`src/rtl/watch_pkg.sv`:
```
// Shared definitions for the time-of-day block: mode encoding and field limits.
package watch_pkg;

    typedef enum logic [1:0] {
        RUN      = 2'd0,
        SET_HOUR = 2'd1,
        SET_MIN  = 2'd2
    } mode_t;

    localparam int unsigned SEC_MAX  = 59;
    localparam int unsigned MIN_MAX  = 59;
    localparam int unsigned HOUR_MAX = 23;

    localparam int unsigned SEC_W  = 6;
    localparam int unsigned MIN_W  = 6;
    localparam int unsigned HOUR_W = 5;

endpackage

```
`src/rtl/mod_counter.sv`:
```
// Modulo-(MAX+1) counter with synchronous clear, enable and a wrap carry-out.
module mod_counter #(
    parameter int unsigned WIDTH = 6,
    parameter int unsigned MAX   = 59
) (
    input  logic             clk,
    input  logic             rst,
    input  logic             clr,
    input  logic             en,
    output logic [WIDTH-1:0] count,
    output logic             carry
);

    assign carry = en && !clr && (count == WIDTH'(MAX));

    always_ff @(posedge clk or negedge rst) begin
        if (!rst) begin
            count <= '0;
        end else if (clr) begin
            count <= '0;
        end else if (en) begin
            count <= carry ? '0 : count + WIDTH'(1);
        end
    end

endmodule

```
`src/rtl/time_of_day.sv`:
```
// 24 h time-of-day counter with RUN/SET_HOUR/SET_MIN button control.
// Define TIME_12H_EN to produce a 12 h display hour and pm flag.
module time_of_day
    import watch_pkg::*;
#(
    parameter int unsigned CLK_HZ = 1000
) (
    input  logic       clk,
    input  logic       rst,
    input  logic       mode_btn,
    input  logic       inc_btn,
    output logic [5:0] sec,
    output logic [5:0] min,
    output logic [4:0] hour,
    output logic [4:0] disp_hour,
    output logic       pm,
    output logic [1:0] mode,
    output logic       day_tick
);

    localparam int unsigned PW = (CLK_HZ > 1) ? $clog2(CLK_HZ) : 1;
    localparam logic [PW-1:0] PRE_MAX = PW'(CLK_HZ - 1);

    mode_t           state_q, state_d;
    logic [PW-1:0]   presc_q;
    logic            run, inc_ok, sec_tick;
    logic            sec_clr, presc_clr;
    logic            sec_wrap, min_wrap, hour_wrap;
    logic            min_en, hour_en;
    logic [4:0]      hour_next, disp_d;
    logic            pm_d;

    always_ff @(posedge clk or negedge rst) begin
        if (!rst) state_q <= RUN;
        else      state_q <= state_d;
    end

    always_comb begin
        state_d = state_q;
        if (mode_btn) begin
            case (state_q)
                RUN:      state_d = SET_HOUR;
                SET_HOUR: state_d = SET_MIN;
                default:  state_d = RUN;
            endcase
        end
    end

    assign run    = (state_q == RUN);
    assign inc_ok = inc_btn && !mode_btn;

    // The prescaler also stays clear on the SET_MIN->RUN edge so the first second is full length.
    assign presc_clr = !run || mode_btn;
    assign sec_clr   = (state_d != RUN);
    assign sec_tick  = run && !mode_btn && (presc_q == PRE_MAX);

    always_ff @(posedge clk or negedge rst) begin
        if (!rst)                              presc_q <= '0;
        else if (presc_clr || sec_tick)        presc_q <= '0;
        else                                   presc_q <= presc_q + PW'(1);
    end

    assign min_en  = (run && sec_wrap) || (state_q == SET_MIN  && inc_ok);
    assign hour_en = (run && min_wrap) || (state_q == SET_HOUR && inc_ok);

    mod_counter #(.WIDTH(SEC_W), .MAX(SEC_MAX)) u_sec (
        .clk(clk), .rst(rst), .clr(sec_clr), .en(sec_tick), .count(sec), .carry(sec_wrap)
    );

    mod_counter #(.WIDTH(MIN_W), .MAX(MIN_MAX)) u_min (
        .clk(clk), .rst(rst), .clr(1'b0), .en(min_en), .count(min), .carry(min_wrap)
    );

    mod_counter #(.WIDTH(HOUR_W), .MAX(HOUR_MAX)) u_hour (
        .clk(clk), .rst(rst), .clr(1'b0), .en(hour_en), .count(hour), .carry(hour_wrap)
    );

    // Display registers track the hour counter's next value so they update on the same edge.
    assign hour_next = hour_wrap ? '0 : (hour_en ? hour + 5'd1 : hour);

`ifdef TIME_12H_EN
    localparam logic [4:0] DISP_RST = 5'd12;
    always_comb begin
        disp_d = hour_next;
        pm_d   = (hour_next >= 5'd12);
        if (hour_next == 5'd0 || hour_next == 5'd12) disp_d = 5'd12;
        else if (hour_next > 5'd12)                   disp_d = hour_next - 5'd12;
    end
`else
    localparam logic [4:0] DISP_RST = 5'd0;
    always_comb begin
        disp_d = hour_next;
        pm_d   = 1'b0;
    end
`endif

    always_ff @(posedge clk or negedge rst) begin
        if (!rst) begin
            disp_hour <= DISP_RST;
            pm        <= 1'b0;
            day_tick  <= 1'b0;
        end else begin
            disp_hour <= disp_d;
            pm        <= pm_d;
            day_tick  <= run && hour_wrap;
        end
    end

    assign mode = state_q;

endmodule

```
`config.mk`:
```
export PLATFORM = ihp-sg13g2
export DESIGN_NAME = time_of_day
export DESIGN_NICKNAME = d
export VERILOG_FILES = /design/src/rtl/watch_pkg.sv /design/src/rtl/mod_counter.sv /design/src/rtl/time_of_day.sv
export SDC_FILE = /design/constraint.sdc
export NUM_CORES = 1
export LEC_CHECK = 0
export BUFFER_PORTS_ARGS = -buffer_cell sg13g2_buf_2
export CAP_MARGIN = 20
export CORE_MARGIN = 20
export CORE_UTILIZATION = 35
export DETAILED_ROUTE_END_ITERATION = 6
export PLACE_DENSITY_LB_ADDON = 0.1
export SYNTH_ARGS = -nofsm -noshare
export SYNTH_HDL_FRONTEND = slang
export SYNTH_SLANG_ARGS = --single-unit
export TNS_END_PERCENT = 100
```
`constraint.sdc`:
```
create_clock -name clk -period 2 [get_ports clk]
set_clock_uncertainty 0.05 [all_clocks]
set_input_delay 0.4 -clock clk [delete_from_list [all_inputs] [get_ports clk]]
set_output_delay 0.4 -clock clk [all_outputs]
set_load 0.1 [all_outputs]
```
[Word-level counts from Yosys, hierarchy flattened]
Cells that the tools add are included.
Word-level totals
  register bits: 35
  input bits: 4
  output and inout bits: 26
  word-level logic and storage cells: 49
Operators by class
  add/subtract/negate cells: 4
  equal/unequal tests: 6
  mux-type cells: 10
  reductions and logical operators: 22
Operators with widths (count)
  6-bit two-way mux: 4
  5-bit two-way mux: 3
  6-bit by 1-bit adder with 6-bit output (second input constant): 2
  6-bit equality test (second input constant): 2
  1-bit logical AND: 12
  10-bit by 1-bit adder with 10-bit output (second input constant): 1
  10-bit equality test (second input constant): 1
  10-bit two-way mux: 1
  5-bit by 1-bit adder with 5-bit output (second input constant): 1
  5-bit equality test (second input constant): 1
  1-bit logical OR: 4
  2-bit case mux with 2 select lines: 1
  2-bit nonzero test: 2
  1-bit zero test: 3
  2-bit by 1-bit equality test with 1-bit output (second input constant): 1
  2-bit equality test (second input constant): 1
  2-bit zero test: 1
  2-bit two-way mux: 1

[Depth between registers and ports, before layout]
Gate-level depths: netlist (run 1).
  depth in word-level cells: 14
  depth in mapped cells: 6
  mapped depth without buffers: 5

[Hierarchy]
Synthesis (run 1) repeated with hierarchy kept, for this count alone.
Second synthesis, totals
  cells, all modules: 203
  area total of the unflattened synthesis: 3309.5 µm²
By module, submodules not included
  time_of_day: times used 1, cells an instance 108, area each 1736.4 µm², sequential area each 881.8 µm²
  mod_counter at u_min ...: times used 2, cells an instance 36, area each 575.2 µm², sequential area each 293.9 µm²
  mod_counter at u_hour: times used 1, cells an instance 23, area each 422.8 µm², sequential area each 244.9 µm²

[Worst setup path before layout (run 1)]
Ideal clock, no wire load.
  path kind: flip-flop to flip-flop
  from: reg u_sec.count[3]
  to: reg u_min.count[5]
  setup time: 0.127 ns
  data arrival time: 1.433 ns
  data required time: 1.823 ns
  slack: 0.391 ns
  stages on the path, launching flop included: 6
  buffers on the path: 0
  period minus slack after synthesis: 1.609 ns
  cells stage by stage: dfrbpq_1 > nand3_1 > nor4_1 > a21oi_2 > nor2_2 > mux2_1
On the way
  longest elaborated chain between the ends: 6
Ends and longest elaborated chain
  from (decl): line mod_counter.sv:10  | output logic [WIDTH-1:0] count,
  from (signal assigned): line mod_counter.sv:22  | count <= carry ? '0 : count + WIDTH'(1);
  6-bit equality test (*): line mod_counter.sv:14  | assign carry = en && !clr && (count == WIDTH'(MAX));
  1-bit logical AND (*): line mod_counter.sv:14
  1-bit logical AND (*): line time_of_day.sv:63  | assign min_en = (run && sec_wrap) || (state_q == SET_MIN && inc_ok);
  1-bit logical OR (*): line time_of_day.sv:63
  1-bit logical AND: line mod_counter.sv:14
  6-bit two-way mux: line mod_counter.sv:22
  to (signal assigned): line mod_counter.sv:22
  to (decl): line mod_counter.sv:10
Every way passes the cells marked *; elsewhere a longest branch is shown, timed or not.
A chain may end at the register's enable or synchronous reset.

[Worst setup path in the final report (run 1)]
Ends and elaborated chain as after synthesis.

==> results of run 1 <==
## metal layers
layer / share of wire, % / up-vias
Metal1: - / 690
Metal2: 52 / 595
Metal3: 46 / 16
Metal4: 2.1 / 0
Metal5: 0 / -
## power by group through the flow
stage                     registers (uW)  logic [uW]  clock network (uW)
final                               1220         745                 338
after detailed placement            1230         751                   0
after floorplan                     1660         147                   0
after CTS                           1220         756                 350
after global placement              1230         748                   0
after global routing                1230         781                 381
## cell type report
| class | instances | area [sq um] |
|---|---|---|
| Tie cell | 1 | 7.26 |
| Inverter | 4 | 21.8 |
| Clock buffer | 9 | 131 |
| Timing Repair Buffer | 34 | 299 |
| Multi-Input combinational cell | 124 | 1270 |
| Fill cell | 498 | 4580 |
| Clock inverter | 5 | 27.2 |
| Sequential cell | 35 | 1710 |
## flip-flops by register name (all words and copies together), names as in the netlist
register      count
presc_q          10
u_min.count       6
u_sec.count       6
disp_hour         5
u_hour.count      5
mode              2
day_tick          1
## worst paths after layout
path                       slack (ns)  cells after the start        endpoint           start
min in group asynchronous        0.38                      1  u_sec.count[2]             rst
max reg2reg                      0.53                      5  u_min.count[5]  u_sec.count[3]
max in group asynchronous        1.06                      3    disp_hour[4]             rst
max                              0.53                      5  u_min.count[5]  u_sec.count[3]
min reg2reg                      0.26                      1  u_min.count[1]  u_min.count[1]
min                              0.26                      1  u_min.count[1]  u_min.count[1]
## Yosys cell counts, types with 3 or more instances
library cell and n:
dfrbpq_1 35, nor2_1 20, o21ai_1 15, xnor2_1 11
nand3_1 9, and2_1 8, nand2_1 7, nand2b_1 7
xor2_1 7, nor4_1 6, nand4_1 5, nor3_1 5
a21oi_1 4, inv_1 4, nand3b_1 4, nor2b_1 3
## worst max-delay path, cell delays in order (launching register included)
cell      delay (ns)
dfrbpq_1        0.23
nand3_1         0.20
nor4_1          0.35
a21oi_2         0.26
nor2_2          0.10
mux2_1          0.17
## through the flow
step / hold WS, ns / util [%] / cells / setup WS (ns) / total power (uW)
3_5_place_dp: 0.250 / 41.2 / 198 / 0.310 / 1980
2_1_floorplan: 0.230 / - / 166 / 0.391 / 1810
4_1_cts: 0.260 / 43.1 / 212 / 0.521 / 2330
3_3_place_gp: 0.244 / 41.2 / 198 / 0.403 / 1980
5_1_grt: 0.283 / 43.1 / 212 / 0.391 / 2400
6_report: 0.257 / 43.1 / 212 / 0.528 / 2300
## cells by family (layout without fill, tap and decap cells)
| kind of cell | count (synthesis) | after routing | share of synthesized area (%) |
|---|---|---|---|
| flip-flops | 35 | 35 | 56.6 |
| multiplexers | 2 | 2 | 1.20 |
| other | 1 | 1 | 0.239 |
| buffers and inverters | 6 | 52 | 1.20 |
| XOR/XNOR | 18 | 18 | 8.62 |
| AND/OR/NAND/NOR | 84 | 84 | 26.0 |
| AO/OA/AOI/OAI | 20 | 20 | 6.16 |
==> flow_summary.json, run 1 <==
{
  "crit_path_start_kind": "register",
  "slew_violations": 0,
  "critical_path_arrival_ns": 1.53,
  "setup_violations": 0,
  "tns_ns": 0,
  "cts_buffers": 9,
  "grt_util_metal2_pct": 11.5,
  "gr-usage-metal4_pct": 0,
  "drc_errors": 0,
  "grt_max_degree": 9,
  "clock_sinks": 35,
  "fin_crit_sh_pct": 73.6,
  "syn_to_final_growth_pct": 14.6,
  "wl_metal3_microns": 2480,
  "ys_types": 27,
  "peakVddDrop_mv": 6.08,
  "grt-ovfl-total": 0,
  "postCtsHoldBufs": 0,
  "cts.reportedPaths.clkPinSlew_ns": 0.04,
  "die_h_microns": 133,
  "syn-instance-count": 166,
  "finalHoldViolCount": 0,
  "first_pass_iters": 4,
  "wl_microns": 5430,
  "clk_latency_ns": 0.22,
  "relSlewSlack_pct": 86.1,
  "io_buffers": 28,
  "dieWidth_microns": 133,
  "design_area_sq_um": 3470,
  "nets": 213,
  "antennaDiodeCount": 0,
  "worstPathMaxFanout": 8,
  "wl_per_cell_microns": 25.6,
  "busiest_layer": "Metal2",
  "layout_commonest_cell": "dfrbpq_1",
  "cts_tree": "done",
  "p_sw_uw": 842,
  "drive_gt1_share_pct": 20.3,
  "hpwl_microns": 4050,
  "ios": 30,
  "min_path_type": "register to register",
  "synth_area_leaders": "dfrbpq_1, xnor2_1, nor2_1",
  "synth_nets": 170,
  "swShare_pct": 36.6,
  "syn_area_sq_um": 3030,
  "clock_path_buffers": 2,
  "layout_min_cycle_time_ns": 1.47,
  "power_frac_clock_pct": 14.7,
  "path_class": "register to register",
  "dpl_cell_area_sq_um": 3320,
  "p_int_uw": 1460,
  "first_iter_violations": 57,
  "core.rowCount": 23,
  "clock.fmax_ghz": 0.679,
  "gp_congestion": 0.478,
  "drv_fanout": 0,
  "synth_flop_cell": "dfrbpq_1",
  "synth-seq-cells": 35,
  "syn-mean-instance-area_sq_um": 18.3,
  "drtAntennaViolNets": 0,
  "critPathRequiredTime_ns": 2.06,
  "routed_via_density": 6.14,
  "p_leak_uw": 0.298,
  "htreeDepth": 3,
  "postCtsSetupRepairBufs": 0,
  "track_usage_pct": 4.60,
  "post_cts_resized": 0,
  "mostFrequentLayoutCells": "dfrbpq_1, buf_2, nor2_1, o21ai_1, xnor2_1",
  "start_util_pct": 37.6,
  "grt_pass1_vias": 1386,
  "power_density_nw_per_um2": 663,
  "tap-cell-count": 0,
  "seq_area_frac_synth_pct": 56.6,
  "synth-warning-count": 1,
  "grt_pass1_wl_microns": 8800,
  "core_area_sq_um": 8050,
  "p_comb_share_pct": 32.4,
  "metal4WireLength_microns": 113,
  "metal3_usage_pct": 7.41,
  "cts_root_buf": "buf_4",
  "yosysTopAreaCellShare_pct": 56.6,
  "cp-end-kind": "register",
  "die-area_sq_um": 17700,
  "antenna_found_initial": 0,
  "synth_area_leader_cell": "dfrbpq_1",
  "sequentialPowerShare_pct": 53.0,
  "worst_pin_slew_ns": 0.349,
  "metal2_length_microns": 2830,
  "rsz0062_at_grt": "false",
  "drv_cap": 0,
  "vias": 1301,
  "outcome": "completed"
}
Note: power is estimated with default switching activity, not from simulation.
==> inputs of run 2 (changes only) <==
ABC_AREA = 1   (was not set)
clock period = 1.4 ns   (was 2 ns; I/O delays follow)
==> flow_summary.json, run 2 <==
{
  "outcome": "completed",
  "critical_path_arrival_ns": 1.30,
  "syn_area_sq_um": 2980,
  "critPathRequiredTime_ns": 1.45,
  "yosysMostFrequentCell": "dfrbpq_1",
  "ys_types": 19,
  "hpwl_microns": 4070,
  "clock.fmax_ghz": 0.799,
  "drv_cap": 0,
  "clk_latency_ns": 0.22,
  "hp-start": "mode_btn",
  "core.rowCount": 23,
  "power_density_nw_per_um2": 978,
  "critical_path.top_delay_family": "simple AND/OR/NAND/NOR gates",
  "r2r-start": "presc_q[7]",
  "clock_path_buffers": 2,
  "core_area_sq_um": 8010,
  "drv_fanout": 0,
  "yosysTopAreaCellShare_pct": 57.4,
  "cts_tree": "done",
  "rsz0062_at_grt": "false",
  "p_total_uw": 3470,
  "slew_violations": 0,
  "relSlewSlack_pct": 90.7,
  "grt_pass1_vias": 1351,
  "critPathBufInv": 2,
  "cp_slowest_cell": "dfrbpq_1",
  "tns_ns": 0,
  "design_area_sq_um": 3540,
  "tap-cell-count": 0,
  "fin_crit_sh_pct": 89.4,
  "clock_sinks": 35,
  "path_class": "register to register",
  "synth-seq-cells": 35,
  "start_util_pct": 37.3,
  "nets": 246,
  "metal2_length_microns": 2970,
  "vias": 1368,
  "p_comb_share_pct": 34.8,
  "synth_nets": 191,
  "p_leak_uw": 0.294,
  "gp_congestion": 0.489,
  "first_iter_violations": 56,
  "worstPathMaxFanout": 6,
  "cts_root_buf": "buf_4",
  "seq_area_frac_synth_pct": 57.4,
  "cts.reportedPaths.clkPinSlew_ns": 0.04,
  "critPathLaunch": "presc_q[7]",
  "die-area_sq_um": 17500,
  "fillers": 487,
  "p_int_uw": 2150,
  "htreeDepth": 3,
  "synth_area_leader_cell": "dfrbpq_1",
  "crit_path_start_kind": "register",
  "antenna_found_initial": 0,
  "antennaDiodeCount": 0,
  "top_regs": "presc_q: 10 flops, u_min.count: 6 flops, u_sec.count: 6 flops",
  "metal4WireLength_microns": 28,
  "cts_buffers": 9,
  "sequentialPowerShare_pct": 51.1,
  "finalHoldViolCount": 0,
  "syn_to_final_growth_pct": 18.7,
  "cp_slowest_stage_delay_ns": 0.20,
  "synth-warning-count": 1,
  "wl_per_cell_microns": 21.1,
  "grt_pass1_wl_microns": 8220,
  "syn-mean-instance-area_sq_um": 16.0,
  "mostFrequentLayoutCells": "inv_1, nor2_1, buf_2, dfrbpq_1, nand2_1",
  "grt_max_degree": 9,
  "p_sw_uw": 1320,
  "swShare_pct": 38.0,
  "grt-ovfl-total": 0,
  "first_pass_iters": 4,
  "peakVddDrop_mv": 10.0,
  "min_path_type": "primary input to register",
  "drc_errors": 0,
  "cp-end-kind": "register",
  "worst_pin_slew_ns": 0.232,
  "synth_flop_cell": "dfrbpq_1",
  "die_h_microns": 132,
  "ios": 30,
  "track_usage_pct": 4.34,
  "io_buffers": 28,
  "drtAntennaViolNets": 0,
  "layout_min_cycle_time_ns": 1.25,
  "setup_violations": 0,
  "dpl_cell_area_sq_um": 3330,
  "path_cells": "inv_1 > nor2_1 > nand2_1 > nor2_1 > nand3_1 > nand2_2 > nand3_1 > nand2_2 > buf_1 > xor2_1",
  "syn-instance-count": 187,
  "synthTopCellsByCount": "dfrbpq_1, nor2_1, inv_1",
  "largest_reg_flops": 10,
  "routed_via_density": 5.56,
  "power_frac_clock_pct": 14.1,
  "dieWidth_microns": 132,
  "synth_area_leaders": "dfrbpq_1, nor2_1, nand2_1",
  "wl_microns": 5200,
  "regMostFlops": "presc_q",
  "wl_metal3_microns": 2200,
  "drive_gt1_share_pct": 21.1
}
==> run 2: power groups by stage <==
stage / clock network [uW] / logic [uW] / registers (uW)
floorplan: 0 / 226 / 2510
global placement: 0 / 1210 / 1780
detailed placement: 0 / 1210 / 1790
CTS: 502 / 1220 / 1770
global route: 545 / 1270 / 1800
finish: 488 / 1210 / 1770
==> run 2: final timing paths <==
check | to | slack (ns) | cells past startpoint
setup / recovery | disp_hour[0] | 0.15 | 10
hold / removal | mode[0] | 0.21 | 2
setup reg to reg | disp_hour[0] | 0.15 | 10
hold reg to reg | presc_q[0] | 0.24 | 1
max in group asynchronous | disp_hour[3] | 0.75 | 2
min in group asynchronous | mode[0] | 0.25 | 1
==> run 2: kinds of logic (layout without fill, tap and decap cells) <==
kind of cell              Yosys count  count (layout)  synth area share, %
DFF                                35              35                 57.4
and+or+nand+nor                    99              99                 27.7
other                               1               1                0.243
buffers and inverters              24              83                 4.44
xor gates and xnor gates            9               9                 4.38
AOI/OAI and AO/OA                  19              19                 5.78
==> run 2: worst reg2reg max path, stage by stage, from the launching register on <==
cell and delay (ns):
dfrbpq_1 0.20, inv_1 0.05, nor2_1 0.08, nand2_1 0.06
nor2_1 0.07, nand3_1 0.12, nand2_2 0.07, nand3_1 0.11
nand2_2 0.08, buf_1 0.12, xor2_1 0.11
==> run 2: per-layer routing <==
metal	GRT usage, %	up-vias	part of all wire (%)
Metal5	0	-	0
Metal4	0	0	0.54
Metal3	6.53	10	42
Metal2	11.4	611	57
Metal1	-	747	-
==> run 2: repair_timing <==
| action | CTS | global route |
|---|---|---|
| endpoints found under the hold margin | 0 | 0 |
| gates resized for setup | 0 | 1 |
| endpoints found under the setup margin | 0 | 4 |
| setup buffers | 0 | 5 |
| hold buffers | 0 | 0 |
==> run 2: cell type report <==
type | count | area [sq um] | share of cell area, %
flip-flops and latches | 35 | 1730 | 48.8
multi-input cells | 127 | 1140 | 32.1
repair buffers | 45 | 377 | 10.7
clock buffers | 10 | 138 | 3.89
inverters | 23 | 125 | 3.53
clock inverters | 5 | 27.2 | 0.768
tie cells | 1 | 7.26 | 0.205
==> run 2: through the flow <==
| step | hold WS, ns | setup WS [ns] | utilization [%] | std cells |
|---|---|---|---|---|
| 2_1_floorplan | 0.210 | 0.0692 | - | 187 |
| 3_3_place_gp | 0.224 | 0.0708 | 41.6 | 226 |
| 3_5_place_dp | 0.237 | 0.00412 | 41.6 | 226 |
| 4_1_cts | 0.203 | 0.0523 | 43.7 | 241 |
| 5_1_grt | 0.192 | 0.00285 | 44.2 | 246 |
| 6_report | 0.212 | 0.148 | 44.2 | 246 |
==> inputs of run 3 (changes only) <==
--- a/config.mk
+++ b/config.mk
@@ -13,2 +13,3 @@
 export DETAILED_ROUTE_END_ITERATION = 6
+export GPL_ROUTABILITY_DRIVEN = 0
 export PLACE_DENSITY_LB_ADDON = 0.1
==> constraint.sdc (replaced) <==
create_clock -name clk -period 1.4 [get_ports clk]
set_clock_uncertainty 0.05 [all_clocks]
set_input_delay 0.07 -clock clk [delete_from_list [all_inputs] [get_ports clk]]
set_output_delay 0.07 -clock clk [all_outputs]
set_load 0.1 [all_outputs]
==> flow_summary.json, run 3 (synthesized netlist as in run 2, its figures left out) <==
{
  "outcome": "completed",
  "cpMostUsedCell": "nand2_2",
  "syn_to_final_growth_pct": 18.8,
  "die-area_sq_um": 17500,
  "worst_pin_slew_ns": 0.230,
  "grt_max_degree": 9,
  "r2r_cells": 11,
  "largest_reg_flops": 10,
  "nets": 244,
  "core_area_sq_um": 8010,
  "drv_fanout": 0,
  "mostFrequentLayoutCells": "inv_1, nor2_1, buf_2, dfrbpq_1, nand2_1",
  "vias": 1329,
  "drive_gt1_share_pct": 21.8,
  "slew_violations": 0,
  "min_path_type": "primary input to asynchronous set/reset pin",
  "top_regs": "presc_q: 10 flops, u_min.count: 6 flops, u_sec.count: 6 flops",
  "design_area_sq_um": 3550,
  "clk_latency_ns": 0.22,
  "setup_violations": 0,
  "critPathRequiredTime_ns": 1.44,
  "track_usage_pct": 4.30,
  "peakVddDrop_mv": 11.3,
  "cts.reportedPaths.clkPinSlew_ns": 0.04,
  "final_cells": 243,
  "cts_buffers": 9,
  "dieWidth_microns": 132,
  "path_class": "primary input to register",
  "clock.fmax_ghz": 0.767,
  "rsz0062_at_grt": "false",
  "grt-ovfl-total": 0,
  "fin_crit_sh_pct": 93.1,
  "fillers": 504,
  "hpwl_microns": 4010,
  "worstPathMaxFanout": 8,
  "drc_errors": 0,
  "power_density_nw_per_um2": 976,
  "tap-cell-count": 0,
  "layout_min_cycle_time_ns": 1.30,
  "drtAntennaViolNets": 0,
  "grt_pass1_wl_microns": 8170,
  "first_pass_iters": 4,
  "dpl_cell_area_sq_um": 3330,
  "cts_root_buf": "buf_4",
  "r2r-start": "presc_q[7]",
  "rr_endpoint": "u_hour.count[4]",
  "finalHoldViolCount": 0,
  "wl_per_cell_microns": 21.2,
  "grt_pass1_vias": 1361,
  "tns_ns": 0,
  "htreeDepth": 3,
  "cp_slowest_cell": "dlygate4sd3_1",
  "critical_path_arrival_ns": 1.35,
  "critPathLaunch": "mode_btn",
  "routed_via_density": 5.47,
  "core.rowCount": 23,
  "clock_sinks": 35,
  "rrSetupSlack_ns": 0.14,
  "clock_path_buffers": 2,
  "start_util_pct": 37.3,
  "antenna_found_initial": 0,
  "cp-end-kind": "register",
  "p_leak_uw": 0.292,
  "crit_path_start_kind": "primary input",
  "cp_slowest_stage_delay_ns": 0.36,
  "path_cells": "dlygate4sd3_1 > buf_2 > inv_1 > nand2_2 > nor2_2 > nand3_1 > nand2_2 > nand3_1 > nand2_2 > buf_8 > nand2_1 > o21ai_1",
  "wl_microns": 5150,
  "drv_cap": 0,
  "cts_tree": "done",
  "regMostFlops": "presc_q",
  "p_total_uw": 3460,
  "relSlewSlack_pct": 90.8,
  "critPathBufInv": 4,
  "ios": 30,
  "placed_cells": 224,
  "critical_path.top_delay_family": "buffers and inverters",
  "io_buffers": 28,
  "antennaDiodeCount": 0,
  "die_h_microns": 132,
  "first_iter_violations": 61
}
## run 3: through the flow
step                setup WS [ns]  utilization (%)  hold WS, ns
global placement            0.167             41.5        0.211
global route               0.0201             44.2       0.0445
detailed placement          0.119             41.5        0.229
finish                     0.0965             44.2       0.0527
floorplan                  0.0692                -        0.111
CTS                        0.0535             43.7       0.0491
## run 3: layer usage
metal | wire [microns] | vias up | track usage [%]
Metal5 | 0 | - | 0
Metal3 | 2230 | 8 | 6.74
Metal1 | - | 738 | -
Metal4 | 91 | 0 | 0.188
Metal2 | 2830 | 583 | 10.8
## run 3: worst max path at each step
stage | end | slack (ns) | depth (start not counted)
2_1_floorplan | disp_hour[3] | 0.07 | 8
3_3_place_gp | disp_hour[1] | 0.17 | 9
3_5_place_dp | u_hour.count[4] | 0.12 | 9
4_1_cts | u_hour.count[4] | 0.05 | 12
5_1_grt | u_hour.count[1] | 0.02 | 12
6_report | u_hour.count[4] | 0.1 | 12
## run 3: power by group
| part | internal, uW | switching, uW |
|---|---|---|
| Clock | 246 | 237 |
| Combinational | 239 | 971 |
| Sequential | 1660 | 111 |
| Total | 2140 | 1320 |
## run 3: layout make-up
| type | count | area (sq um) | area share (%) |
|---|---|---|---|
| sequential | 35 | 1730 | 48.8 |
| multi-input combinational | 127 | 1140 | 32.1 |
| tie | 1 | 7.26 | 0.205 |
| timing repair buffer | 43 | 388 | 11.0 |
| clock buffer | 9 | 131 | 3.68 |
| clock inverter | 5 | 27.2 | 0.768 |
| inverter | 23 | 125 | 3.53 |
## run 3: repair_timing
action	in CTS	in global routing
setup buffers	0	4
hold buffers	1	0
resized for setup	0	2
endpoints found under the setup margin	0	7
hold endpoints to repair	2	0
## run 3: worst reg2reg max path, delay by kind of cell, from the launching register on
family / cells / stage delay (ns)
AOI/OAI and AO/OA: 1 / 0.05
and+or+nand+nor: 8 / 0.67
DFF: 1 / 0.20
buffers and inverters: 2 / 0.16
